[src/rtl/jtframe_dial_dec_pkg.sv]
// Shared definitions for the dial quadrature decoder.
//   CW_DEF      default counter width per axis
//   byte_sel_e  encoding of the uln byte-select line
//   axis_sel_e  encoding of the xn_y axis-select line
//   fwd_next()  phase that follows p when turning forward ({B,A}: 0->1->3->2->0)
package jtframe_dial_dec_pkg;
  localparam int CW_DEF = 12;

  typedef enum logic { BYTE_LO = 1'b0, BYTE_HI = 1'b1 } byte_sel_e;
  typedef enum logic { AXIS_X  = 1'b0, AXIS_Y  = 1'b1 } axis_sel_e;

  function automatic logic [1:0] fwd_next(input logic [1:0] p);
    case (p)
      2'd0:    return 2'd1;
      2'd1:    return 2'd3;
      2'd3:    return 2'd2;
      default: return 2'd0;
    endcase
  endfunction
endpackage

[src/rtl/jtframe_dial_dec_if.sv]
// CPU-side byte-read port of the dial decoder (uPD4701 style).
//   cs    read strobe, level          xn_y  axis select (0=X, 1=Y)
//   uln   byte select (0=low, 1=high) dout  registered read data
//   cf    count flag
interface jtframe_dial_dec_if;
  logic       cs;
  logic       xn_y;
  logic       uln;
  logic [7:0] dout;
  logic       cf;

  modport master (output cs, xn_y, uln, input  dout, cf);
  modport slave  (input  cs, xn_y, uln, output dout, cf);
endinterface

[src/rtl/jtframe_dial_axis.sv]
// One dial axis: input synchroniser, previous-phase register, quadrature
// decode and a CW-bit wrap-around position counter.
//   ph       raw {B,A} phases          clr      synchronous counter clear
//   cnt      live counter              moved    legal non-zero step this cycle
//   illegal  both phase bits changed this cycle
module jtframe_dial_axis
  import jtframe_dial_dec_pkg::*;
#(
  parameter int CW   = CW_DEF,
  parameter int SYNC = 2,
  parameter bit INV  = 1'b0
) (
  input  logic          clk,
  input  logic          rst_n,
  input  logic [1:0]    ph,
  input  logic          clr,
  output logic [CW-1:0] cnt,
  output logic          moved,
  output logic          illegal
);
  logic [SYNC-1:0][1:0] sync_q, sync_d;
  logic [1:0]           prev_q, prev_d, cur;
  logic [CW-1:0]        cnt_q, cnt_d;
  logic                 fwd, rev, up, dn;

  assign cur = sync_q[SYNC-1];

  always_comb begin
    sync_d[0] = ph;
    for (int i = 1; i < SYNC; i++) sync_d[i] = sync_q[i-1];
    prev_d  = cur;
    // fwd_next never maps a phase to itself, so "no change" is neither
    fwd     = (cur == fwd_next(prev_q));
    rev     = (prev_q == fwd_next(cur));
    illegal = (cur != prev_q) && !fwd && !rev;
    moved   = fwd | rev;
    up      = INV ? rev : fwd;
    dn      = INV ? fwd : rev;
    cnt_d   = cnt_q;
    if (clr)     cnt_d = '0;
    else if (up) cnt_d = cnt_q + CW'(1);
    else if (dn) cnt_d = cnt_q - CW'(1);
  end

  always_ff @(posedge clk or negedge rst_n) begin
    if (!rst_n) begin
      sync_q <= '0;
      prev_q <= '0;
      cnt_q  <= '0;
    end else begin
      sync_q <= sync_d;
      prev_q <= prev_d;
      cnt_q  <= cnt_d;
    end
  end

  assign cnt = cnt_q;
endmodule

[src/rtl/jtframe_dial_dec.sv]
// Two-axis quadrature dial decoder with a coherent byte-read CPU port.
//   clk, rst_n      clock, async active-low reset
//   dial_x, dial_y  {B,A} phases per axis
//   clr_x, clr_y    synchronous live-counter clears
//   bus             CPU read port (cs, xn_y, uln -> dout, cf)
//   err             one-cycle pulse on an illegal transition on either axis
module jtframe_dial_dec
  import jtframe_dial_dec_pkg::*;
#(
  parameter int CW   = CW_DEF,
  parameter int SYNC = 2,
  parameter int INVX = 0,
  parameter int INVY = 0
) (
  input  logic              clk,
  input  logic              rst_n,
  input  logic [1:0]        dial_x,
  input  logic [1:0]        dial_y,
  input  logic              clr_x,
  input  logic              clr_y,
  jtframe_dial_dec_if.slave bus,
  output logic              err
);
  localparam logic [1:0] INV = {INVY != 0, INVX != 0};

  logic [1:0][1:0]    dial;
  logic [1:0]         clr, moved, illegal;
  logic [1:0][CW-1:0] cnt, snap_q, snap_d;
  logic [CW-1:0]      src;
  logic [7:0]         lo, hi, dout_q, dout_d;
  logic               cs_l_q, cs_rise, cs_fall, cf_q, cf_d, err_q, err_d;

  assign dial = {dial_y, dial_x};
  assign clr  = {clr_y, clr_x};

  for (genvar g = 0; g < 2; g++) begin : g_axis
    jtframe_dial_axis #(.CW(CW), .SYNC(SYNC), .INV(INV[g])) u_axis (
      .clk     (clk),
      .rst_n   (rst_n),
      .ph      (dial[g]),
      .clr     (clr[g]),
      .cnt     (cnt[g]),
      .moved   (moved[g]),
      .illegal (illegal[g])
    );
  end

  always_comb begin
    cs_rise = bus.cs & ~cs_l_q;
    cs_fall = ~bus.cs & cs_l_q;
    snap_d  = cs_rise ? cnt : snap_q;
    // on the rising cycle read straight from the value being captured so
    // data is valid on the very next edge
    src     = snap_d[bus.xn_y];
    lo      = src[7:0];
    hi      = 8'($signed(src[CW-1:8]));
    dout_d  = dout_q;
    if (bus.cs) dout_d = (byte_sel_e'(bus.uln) == BYTE_HI) ? hi : lo;
    // a count in the clearing cycle wins
    cf_d    = (|moved) | (cf_q & ~cs_fall);
    err_d   = |illegal;
  end

  always_ff @(posedge clk or negedge rst_n) begin
    if (!rst_n) begin
      // cs_l starts high so a cs held through reset release is not an edge
      cs_l_q <= 1'b1;
      snap_q <= '0;
      dout_q <= '0;
      cf_q   <= 1'b0;
      err_q  <= 1'b0;
    end else begin
      cs_l_q <= bus.cs;
      snap_q <= snap_d;
      dout_q <= dout_d;
      cf_q   <= cf_d;
      err_q  <= err_d;
    end
  end

  assign bus.dout = dout_q;
  assign bus.cf   = cf_q;
  assign err      = err_q;
endmodule

[src/flat_wrapper.sv]
// flat-port wrapper written by rule: the top's interface ports become plain ports
module jtframe_dial_dec_flat import jtframe_dial_dec_pkg::*;
#(
  parameter int CW   = CW_DEF,
  parameter int SYNC = 2,
  parameter int INVX = 0,
  parameter int INVY = 0
)
  (clk, rst_n, dial_x, dial_y, clr_x, clr_y, err, bus_cs, bus_xn_y, bus_uln, bus_dout, bus_cf);
  jtframe_dial_dec_if bus_i ();
  input  logic clk;
  input  logic rst_n;
  input  logic [1:0] dial_x;
  input  logic [1:0] dial_y;
  input  logic clr_x;
  input  logic clr_y;
  output logic err;
  input wire logic [$bits(bus_i.cs)-1:0] bus_cs;
  input wire logic [$bits(bus_i.xn_y)-1:0] bus_xn_y;
  input wire logic [$bits(bus_i.uln)-1:0] bus_uln;
  output wire logic [$bits(bus_i.dout)-1:0] bus_dout;
  output wire logic [$bits(bus_i.cf)-1:0] bus_cf;
  assign bus_i.cs = bus_cs;
  assign bus_i.xn_y = bus_xn_y;
  assign bus_i.uln = bus_uln;
  assign bus_dout = bus_i.dout;
  assign bus_cf = bus_i.cf;
  jtframe_dial_dec #(.CW(CW), .SYNC(SYNC), .INVX(INVX), .INVY(INVY)) u_core (.clk(clk), .rst_n(rst_n), .dial_x(dial_x), .dial_y(dial_y), .clr_x(clr_x), .clr_y(clr_y), .bus(bus_i), .err(err));
endmodule
[config.mk]
export PLATFORM = ihp-sg13g2
export DESIGN_NAME = jtframe_dial_dec_flat
export DESIGN_NICKNAME = d
export VERILOG_FILES = /design/src/rtl/jtframe_dial_dec_pkg.sv /design/src/rtl/jtframe_dial_dec_if.sv /design/src/rtl/jtframe_dial_axis.sv /design/src/rtl/jtframe_dial_dec.sv /design/src/flat_wrapper.sv
export SDC_FILE = /design/constraint.sdc
export NUM_CORES = 1
export LEC_CHECK = 0
export ABC_AREA = 1
export CORE_ASPECT_RATIO = 1.2
export CORE_MARGIN = 25
export CORE_UTILIZATION = 35
export DETAILED_ROUTE_END_ITERATION = 16
export DONT_BUFFER_PORTS = 1
export SETUP_SLACK_MARGIN = 0.1
export SKIP_CTS_REPAIR_TIMING = 1
export SLEW_MARGIN = 0
export SYNTH_ARGS = -nofsm -noshare
export SYNTH_HDL_FRONTEND = slang
export SYNTH_SLANG_ARGS = --single-unit
[constraint.sdc]
create_clock -name clk -period 1.5 [get_ports clk]
set_input_delay 0.075 -clock clk [delete_from_list [all_inputs] [get_ports clk]]
set_output_delay 0.075 -clock clk [all_outputs]
set_load 0.02 [all_outputs]
# == Word level (Yosys, flattened, before mapping) ==
# Cells that the tools add are included.
# word_totals
regBits,71
output_inout_bits,10
elab_cells,72
in_bits,11
# op_classes
n_lt_le_gt_ge,1
mux,14
n_eq_ne,14
addsub,4
n_bitwise,9
n_reduce_logical,16
# op_table
operator,n
$mux 12,8
$add 12x1->12 const B,2
$mux 24,1
$pmux 2 s3,4
$sub 12x1->12 const B,2
$eq 2x1->1 const B,4
$eq 2x2->1,4
$eq 2x2->1 const B,4
$logic_not 2->1,4
$mux 8,1
$reduce_bool 3->1,2
$logic_and 1x1->1,4
$logic_not 1->1,4
$ne 2x2->1,2
$reduce_or 2->1,2
$and 1x1->1,3
$not 1->1,3
$or 1x1->1,3
$lt 1x2->1 const B,1

# == Logic depth before layout (Yosys ltp) ==
# Gate-level depths: netlist of run 1.
# logic_depth
word_depth,7
depth_mapped,19
ltp_nobuf,19

# == Hierarchy ==
# From an unflattened synthesis of run 1, not the netlist that was laid out.
# hier_totals
cells_unflattened,460
hier_area_um2,7096.1
# by_module_without_submodules
mod,cells_per_inst,seq_area_each_um2,instances,area_each_um2
jtframe_dial_axis,133,881.8,2,1957.7
jtframe_dial_dec,194,1714.6,1,3180.6

# == Worst setup path after synthesis of run 1 ==
# No wires, ideal clock.
# synth_path
path_type,flip-flop to flip-flop
startpoint,"reg u_core.g_axis[0].u_axis.sync_q, in the netlist u_core.g_axis[0].u_axis.cur[0]"
endpoint,reg u_core.g_axis[0].u_axis.cnt_q[10]
synth_period_minus_slack_ns,1.623
n_path_buf,0
path_slack_ns,-0.123
required_time_ns,1.373
setup_ns,0.127
arrival_ns,1.497
path_stages_with_launch,20
cell_sequence,dfrbpq_1 -> xor2_1 -> nand3_1 -> a21oi_1 -> nand2_1 -> nand3_1 -> nand2_1 -> nand2_1 -> nand2_2 -> nand2_2 -> nand2_1 -> nand2_2 -> nand2_2 -> nand2_2 -> nand3_1 -> nand2_2 -> nand2b_1 -> nand3_1 -> nand2_2 -> o21ai_1
# synth_between
elab_chain_cells,4
elab_cells_between_ends,9
classes_between,4 x eq/ne; 3 x mux; 2 x reduce/logical
# synth_rtl
item,line,rtl
"start, declared",jtframe_dial_axis.sv:21,"logic [SYNC-1:0][1:0] sync_q, sync_d;"
"start signal, assigned",jtframe_dial_axis.sv:51,sync_q <= sync_d;
$eq 2x2->1 (tied with other cells),jtframe_dial_dec_pkg.sv:13,case (p)
$pmux 2 s3,jtframe_dial_dec_pkg.sv:13,
$eq 2x2->1,jtframe_dial_axis.sv:34,rev = (prev_q == fwd_next(cur));
$reduce_bool 3->1 (no source line),--,
"end signal, assigned",jtframe_dial_axis.sv:53,cnt_q <= cnt_d;
"end, declared",jtframe_dial_axis.sv:23,"logic [CW-1:0] cnt_q, cnt_d;"
# Several ways; a longest one is shown, not always the timed one.
# A chain may end at the register's enable or synchronous reset.

# == Worst setup path in the final report of run 1 ==
# layout_path
startpoint,reg u_core.g_axis[0].u_axis.prev_q[1]
endpoint,reg u_core.g_axis[0].u_axis.cnt_q[10]
# layout_between
elab_chain_cells,5
elab_cells_between_ends,9
classes_between,4 x eq/ne; 3 x mux; 2 x reduce/logical
# layout_rtl
item,line,rtl
"start, declared",jtframe_dial_axis.sv:22,"logic [1:0] prev_q, prev_d, cur;"
"start signal, assigned",jtframe_dial_axis.sv:52,prev_q <= prev_d;
$eq 2x2->1 (tied with other cells),jtframe_dial_dec_pkg.sv:13,
$pmux 2 s3,jtframe_dial_dec_pkg.sv:13,
$eq 2x2->1,jtframe_dial_axis.sv:33,fwd = (cur == fwd_next(prev_q));
$mux 12,jtframe_dial_axis.sv:41,else if (up) cnt_d = cnt_q + CW'(1);
$mux 12,jtframe_dial_axis.sv:40,if (clr) cnt_d = '0;
# Several ways; a longest one is shown, not always the timed one.

==> reports/results.ini, run 1 <==
[run_status]
run_status=finished with violations
violations=max-fanout violations, negative setup slack

[job]
drv.max_cap_violation_count=0

[routing]
drt_iter0_markers=235
metal2Wirelength_um=6800
postRouteAntennaNets=0
avgViaCountPerCell=5.78
metal3_length_um=4630
first_pass_iters=4
route.detailed.drc=0
route.metal4.wl_um=349
dr_total_vias=3096
routed_wl_um=11800
wl_per_cell_um=22.0

[clock_network]
insertion_delay_ns=0.29
clk_pin_slew_worst_paths_ns=0.03
cts.htree.levels=4
root_buf_cell=buf_8
clock_path_buffers=2
cts_buffers=17
cts.sink_count=71
cts_tree=done

[floorplan]
well_tap_count=0
core_sq_um=18300
top_level_ports=21
rows=39
die-height_um=199
start_util=0.357
fp.dieArea_sq_um=34800
dieWidth_um=175

[synth]
yosys.cell_count.top_type=dfrbpq_1
yosys-top-cells-area=dfrbpq_1 (53%), o21ai_1 (8.5%), nand2_1 (6.2%), nand3_1 (4.6%), inv_1 (4.5%)
synth.yosys.warnings=1
synth.distinct_cells=25
most_common_flop_cell_mapped_by_yosys=dfrbpq_1
mappedNetlistArea_sq_um=6510
synth.largest_area_cell=dfrbpq_1
synth_seq_area_share=0.534
ys_ff_latch=71
synthCells=419
mappedNetlistNets=430
synth_common_cells=dfrbpq_1 (71), o21ai_1 (61), nand2_1 (56)
area_share_of_the_largest_cell_type_after_synthesis=0.534
avgSynthCellArea_sq_um=15.5

[timing]
max_fanout_violation_count=2
timing.final.hold_violations=0
timing.max_slew.rel_slack=0.908
rsz0062_at_grt=true
post-route-min-period_ns=1.78
timing.hold.ws_ns=0.0137
final.period_utilization=1.19
finalWorstSetupSlack_ns=-0.282
worstMarginPinSlew_ns=0.231
finalSetupViolCount=9
clock_skew_ns=0.00412
fmaxAchievable_ghz=0.561
slew_viols_final=0
totalNegativeSetupSlack_ns=-1.79

[grt]
gr-usage-all-layers=0.0461
globalRoutemetal2Util=0.126
metal4_track_utilization_from_global_routing=0
antenna_found_initial=0
grt_overflow=0
grt_use_metal3=0.0657
grt_first_pass_wirelength_um=18500
gr-max-usage-layer=Metal2
maximum_number_of_pins_on_one_net_before_global_route_repair=72
first_global_vias=2937

[layout]
fin_nets=534
area_growth_syn_to_layout_pct=26.0
finish.instance_area_sq_um=8200
seqCellArea_sq_um=3490
multi_input_comb_area_sq_um=2690
filler_cells=1070
n_antenna_cell=0
layout-drive-gt1-share=0.127
final_cell_count_no_fill=536

[worst_setup_path]
timing.critical_path.to_type=flop
critPathMaxFanout=4
startpoint_type=flop
worst-endpoint-arrival_ns=1.95
crit_type=flop to flop
timing.critical_path.required_ns=1.67

[power]
leakagePower_nw=686
finalPower_mw=7.15
power.ir.vdd_worst_mv=13.1
pwr_density_cell_nw_per_um2=872

[placement]
dp.final_hpwl_um=8270
numPortBuffers=0
placed_cell_area_sq_um=6980
place.detailed.instances=477
gpl_congestion=0.481

[hold_path]
timing.hold.worst.class=input port to flop

-- worst max-delay path, stage by stage, from the launching register on --
cell and delay, ns:
dfrbpq_2 0.19, xor2_1 0.19, nand3_1 0.16, a21oi_2 0.11
nand2_2 0.08, nand3_1 0.05, nand2_2 0.06, nand2_2 0.04
nand2_2 0.06, nand2_2 0.04, nand2_2 0.06, nand2_2 0.04
nand2_2 0.05, nand2_2 0.04, nand3_1 0.13, nand2_2 0.06
nand2b_1 0.07, buf_1 0.08, a21oi_1 0.07, o21ai_1 0.07
-- report_power, final --
| part | total, mW | internal, mW | switching, mW |
|---|---|---|---|
| registers | 3.29 | 3.13 | 0.160 |
| logic | 1.52 | 0.671 | 0.846 |
| clock network | 2.34 | 1.66 | 0.688 |
-- kinds of logic after synthesis --
group | count (synthesis) | share of synthesized area
AOI/OAI and AO/OA | 82 | 0.118
muxes | 6 | 0.0167
xor gates and xnor gates | 17 | 0.0379
and+or+nand+nor | 177 | 0.231
buffers and inverters | 66 | 0.0613
DFF | 71 | 0.534
-- routing by layer --
| metal | up-vias | part of all wire |
|---|---|---|
| Metal2 | 1376 | 0.58 |
| Metal4 | 6 | 0.030 |
| Metal1 | 1645 | - |
| Metal5 | - | 0.0010 |
| Metal3 | 69 | 0.39 |
-- stage by stage --
step / util / setup WS (ns)
floorplan: - / -0.102
global placement: 0.382 / -0.205
detailed placement: 0.382 / -0.286
CTS: 0.429 / -0.303
global route: 0.449 / -0.438
finish: 0.449 / -0.282
-- flip-flops by register name, summed over array words and instances, names as in the netlist --
name                         flops
u_core.cs_l_q                    1
u_core.bus.cf                    1
u_core.snap_q                   24
u_core.g_axis.u_axis.prev_q      4
u_core.g_axis.u_axis.cur         4
u_core.g_axis.u_axis.sync_d      4
u_core.bus.dout                  8
u_core.g_axis.u_axis.cnt        24
u_core.err                       1
-- placed cells by master, fill, tap and decap left out, drive strengths merged, types with 6 or more instances in the layout --
cell	count
nand2b	22
dfrbpq	71
nand3	33
nand2	67
buf	110
a22oi	7
mux2	6
a21oi	13
inv	65
dlygate4sd3	8
nand3b	8
o21ai	61
xnor2	13
nor2	35
-- final timing paths --
path                                                    from                              end  slack (ns)  cells after the start
setup reg to reg           u_core.g_axis[0].u_axis.prev_q[1]  u_core.g_axis[0].u_axis.cnt[10]       -0.28                     19
setup / recovery           u_core.g_axis[0].u_axis.prev_q[1]  u_core.g_axis[0].u_axis.cnt[10]       -0.28                     19
min in group asynchronous                              rst_n   u_core.g_axis[0].u_axis.cnt[1]        0.04                      1
hold reg to reg            u_core.g_axis[1].u_axis.sync_d[3]   u_core.g_axis[1].u_axis.cur[1]        0.19                      0
max in group asynchronous                              rst_n               u_core.bus.dout[5]        1.41                      1
hold / removal                                         clr_y   u_core.g_axis[1].u_axis.cnt[1]        0.01                      4
-- final cells by class --
type / instances / area share
Sequential cell: 71 / 0.425
Multi-Input combinational cell: 282 / 0.328
Timing Repair Buffer: 95 / 0.106
Clock buffer: 23 / 0.0967
Inverter: 56 / 0.0383
Clock inverter: 9 / 0.00597
(Power assumes the default switching activity.)
==> inputs of run 2 (changes only) <==
- CORE_UTILIZATION: 35 -> 25
- SKIP_LAST_GASP: default -> 1
==> run 2 against run 1 <==
Compared with the run above: the flow finishes with violations (negative hold slack, max-fanout violations, negative setup slack); global-route usage down 0.92 points; fmax down 1.5%; worst hold slack worse by 0.028 ns; design area up 0.33%; clock power about the same; power down 0.46%; utilization down 13 points; cell count down 0.19%.
==> reports/results.ini, run 2 (synthesized netlist as in run 1, its figures left out) <==
[clock_network]
insertion_delay_ns=0.30  ; about the same
cts.htree.levels=4  ; unchanged
clock_path_buffers=2  ; unchanged
root_buf_cell=buf_8
cts_buffers=17  ; unchanged
cts.sink_count=71  ; unchanged
clk_pin_slew_worst_paths_ns=0.03  ; about the same
cts_tree=done

[worst_setup_path]
worst-endpoint-arrival_ns=1.97  ; +0.02 ns
timing.critical_path.to_type=flop
path_cells=xor2_1 -> buf_2 -> nand2_2 -> buf_8 -> xnor2_1 -> nand2_2 -> nand2_2 -> nand2_2 -> nand2_2 -> nand2_2 -> nand2_2 -> nand2_2 -> nand3_1 -> nand2_2 -> nand2b_1 -> nand3_1 -> nand2_2 -> o21ai_1
timing.critical_path.required_ns=1.66  ; about the same
critical_path.startpoint=u_core.g_axis[0].u_axis.prev_q[1]
crit_family=simple AND/OR/NAND/NOR gates
worst_r2r_startpoint=u_core.g_axis[0].u_axis.prev_q[1]
timing.critical_path.buf_inv=2  ; +1
startpoint_type=flop
critPathMaxFanout=5  ; +1
timing.critical_path.slowest_cell_delay_ns=0.19  ; about the same
cp_num_cells=18  ; -1
r2r_setup_slack_ns=-0.31  ; -0.03 ns
worst-r2r-cell-count=18  ; -1
crit_path_top_delay_cell=dfrbpq_2
crit_type=flop to flop
crit_path_frequent_cell=nand2_2

[power]
pwr_density_cell_nw_per_um2=865  ; -0.79%
power.internal_mw=5.43  ; -0.44%
netSwitchingFraction=0.237  ; about the same
combinationalPowerShare=0.211  ; about the same
power.ir.vdd_worst_mv=7.11  ; -46%
sequentialPowerShare=0.463  ; +0.003
leakagePower_nw=1140  ; +66%
power_frac_clock=0.325  ; -0.003
net-switching-power_mw=1.68  ; -0.54%

[timing]
totalNegativeSetupSlack_ns=-1.79  ; +0.000420 ns
fmaxAchievable_ghz=0.553  ; -1.5%
final.period_utilization=1.21  ; +0.0184
finalWorstSetupSlack_ns=-0.309  ; -0.0276 ns
timing.hold.ws_ns=-0.0142  ; -0.0279 ns
post-route-min-period_ns=1.81  ; +0.0276 ns
slew_viols_final=0  ; unchanged
rsz0062_at_grt=true
worstMarginPinSlew_ns=0.253  ; +0.0215 ns
clock_skew_ns=0.00851  ; +0.00439 ns
timing.final.hold_violations=1  ; +1
finalSetupViolCount=9  ; unchanged
max_fanout_violation_count=2  ; unchanged
timing.max_slew.rel_slack=0.899  ; -0.00859

[routing]
postRouteAntennaNets=0  ; unchanged
route.detailed.drc=0  ; unchanged
wl_per_cell_um=22.8  ; +3.6%
routed_wl_um=12200  ; +3.4%
drt_iter0_markers=129  ; -45%
route.metal4.wl_um=491  ; +41%
metal2Wirelength_um=7250  ; +6.7%
avgViaCountPerCell=5.81  ; +0.58%
dr_total_vias=3108  ; +0.39%
metal3_length_um=4450  ; -4.0%
first_pass_iters=4  ; unchanged

[floorplan]
rows=46  ; +18%
core_sq_um=25500  ; +39%
top_level_ports=21  ; unchanged
start_util=0.256  ; -0.101
well_tap_count=0  ; unchanged
dieWidth_um=197  ; +13%
die-height_um=227  ; +14%
fp.dieArea_sq_um=44700  ; +29%

[grt]
grt_overflow=0  ; unchanged
gr-usage-all-layers=0.0369  ; -0.00920
grt_first_pass_wirelength_um=18700  ; +1.4%
antenna_found_initial=0  ; unchanged
maximum_number_of_pins_on_one_net_before_global_route_repair=72  ; unchanged
first_global_vias=2946  ; +0.31%

[layout]
layout-drive-gt1-share=0.136  ; +0.00958
fin_nets=535  ; +0.19%
layout.cells.most_common=buf_1
most-common-layout-cells=buf_1 (76), dfrbpq_1 (67), o21ai_1 (61)
finish.instance_area_sq_um=8230  ; +0.33%
area_growth_syn_to_layout_pct=26.4
final_cell_count_no_fill=535  ; -0.19%
n_antenna_cell=0  ; unchanged

[placement]
gpl_congestion=0.466  ; -3.2%
numPortBuffers=0  ; unchanged
dp.final_hpwl_um=8810  ; +6.5%
place_ws_ns=-0.319  ; -0.0333 ns
placed_cell_area_sq_um=7020  ; +0.55%
place.detailed.instances=484  ; +1.5%

[hold_path]
timing.hold.worst.class=input port to flop
hold-path-cell-count=3  ; -1
worst_hold_path_startpoint=bus_xn_y

[job]
drv.max_cap_violation_count=0  ; unchanged

[run_status]
run_status=finished with violations
violations=negative hold slack, max-fanout violations, negative setup slack

==> run 2: cell types whose count changed in the layout (fill, tap and decap cells not counted), sizes merged <==
| cell | delta |
|---|---|
| buf | -1 |
==> run 2: worst paths after layout <==
path | to
worst min-delay path | u_core.bus.dout[3]
max in group asynchronous | u_core.g_axis[1].u_axis.cnt[1]
worst max-delay path | u_core.g_axis[0].u_axis.cnt[10]
worst min register to register | u_core.g_axis[0].u_axis.cur[0]
min in group asynchronous | u_core.g_axis[1].u_axis.prev_q[1]
worst max register to register | u_core.g_axis[0].u_axis.cnt[10]
==> run 2: per-layer routing <==
metal | global-route usage | part of all wire
Metal2 | 0.0981 | 0.59
Metal5 | 0 | 0
Metal3 | 0.0543 | 0.36
Metal4 | 0 | 0.040
==> run 2: cell type report <==
cell class	instances	area, sq um
timing repair buffer	96	904
clock buffer	21	778
inverter	56	321
sequential	71	3490
clock inverter	9	49.0
fill	1630	17200
multi-input combinational	282	2690
==> run 2: worst min-delay path: cells and delay by family <==
| kind | cells | cell delay, ns |
|---|---|---|
| AO/OA/AOI/OAI | 1 | 0.06 |
| AND/OR/NAND/NOR | 2 | 0.10 |
==> run 2: metrics by stage <==
stage | total power, mW | util | hold slack [ns]
after floorplan | 4.24 | - | 0.107
after global placement | 4.60 | 0.276 | 0.108
after detailed placement | 4.67 | 0.276 | 0.107
after CTS | 7.02 | 0.308 | -0.213
after global routing | 7.45 | 0.323 | 0.000377
final | 7.12 | 0.323 | -0.0142
==> run 2: power by group through the flow <==
stage / clock (mW) / sequential [mW] / combinational [mW]
final: 2.32 / 3.30 / 1.50
after global placement: 0 / 3.32 / 1.28
after CTS: 2.36 / 3.31 / 1.36
after global routing: 2.43 / 3.34 / 1.69
after floorplan: 0 / 3.27 / 0.969
after detailed placement: 0 / 3.33 / 1.35
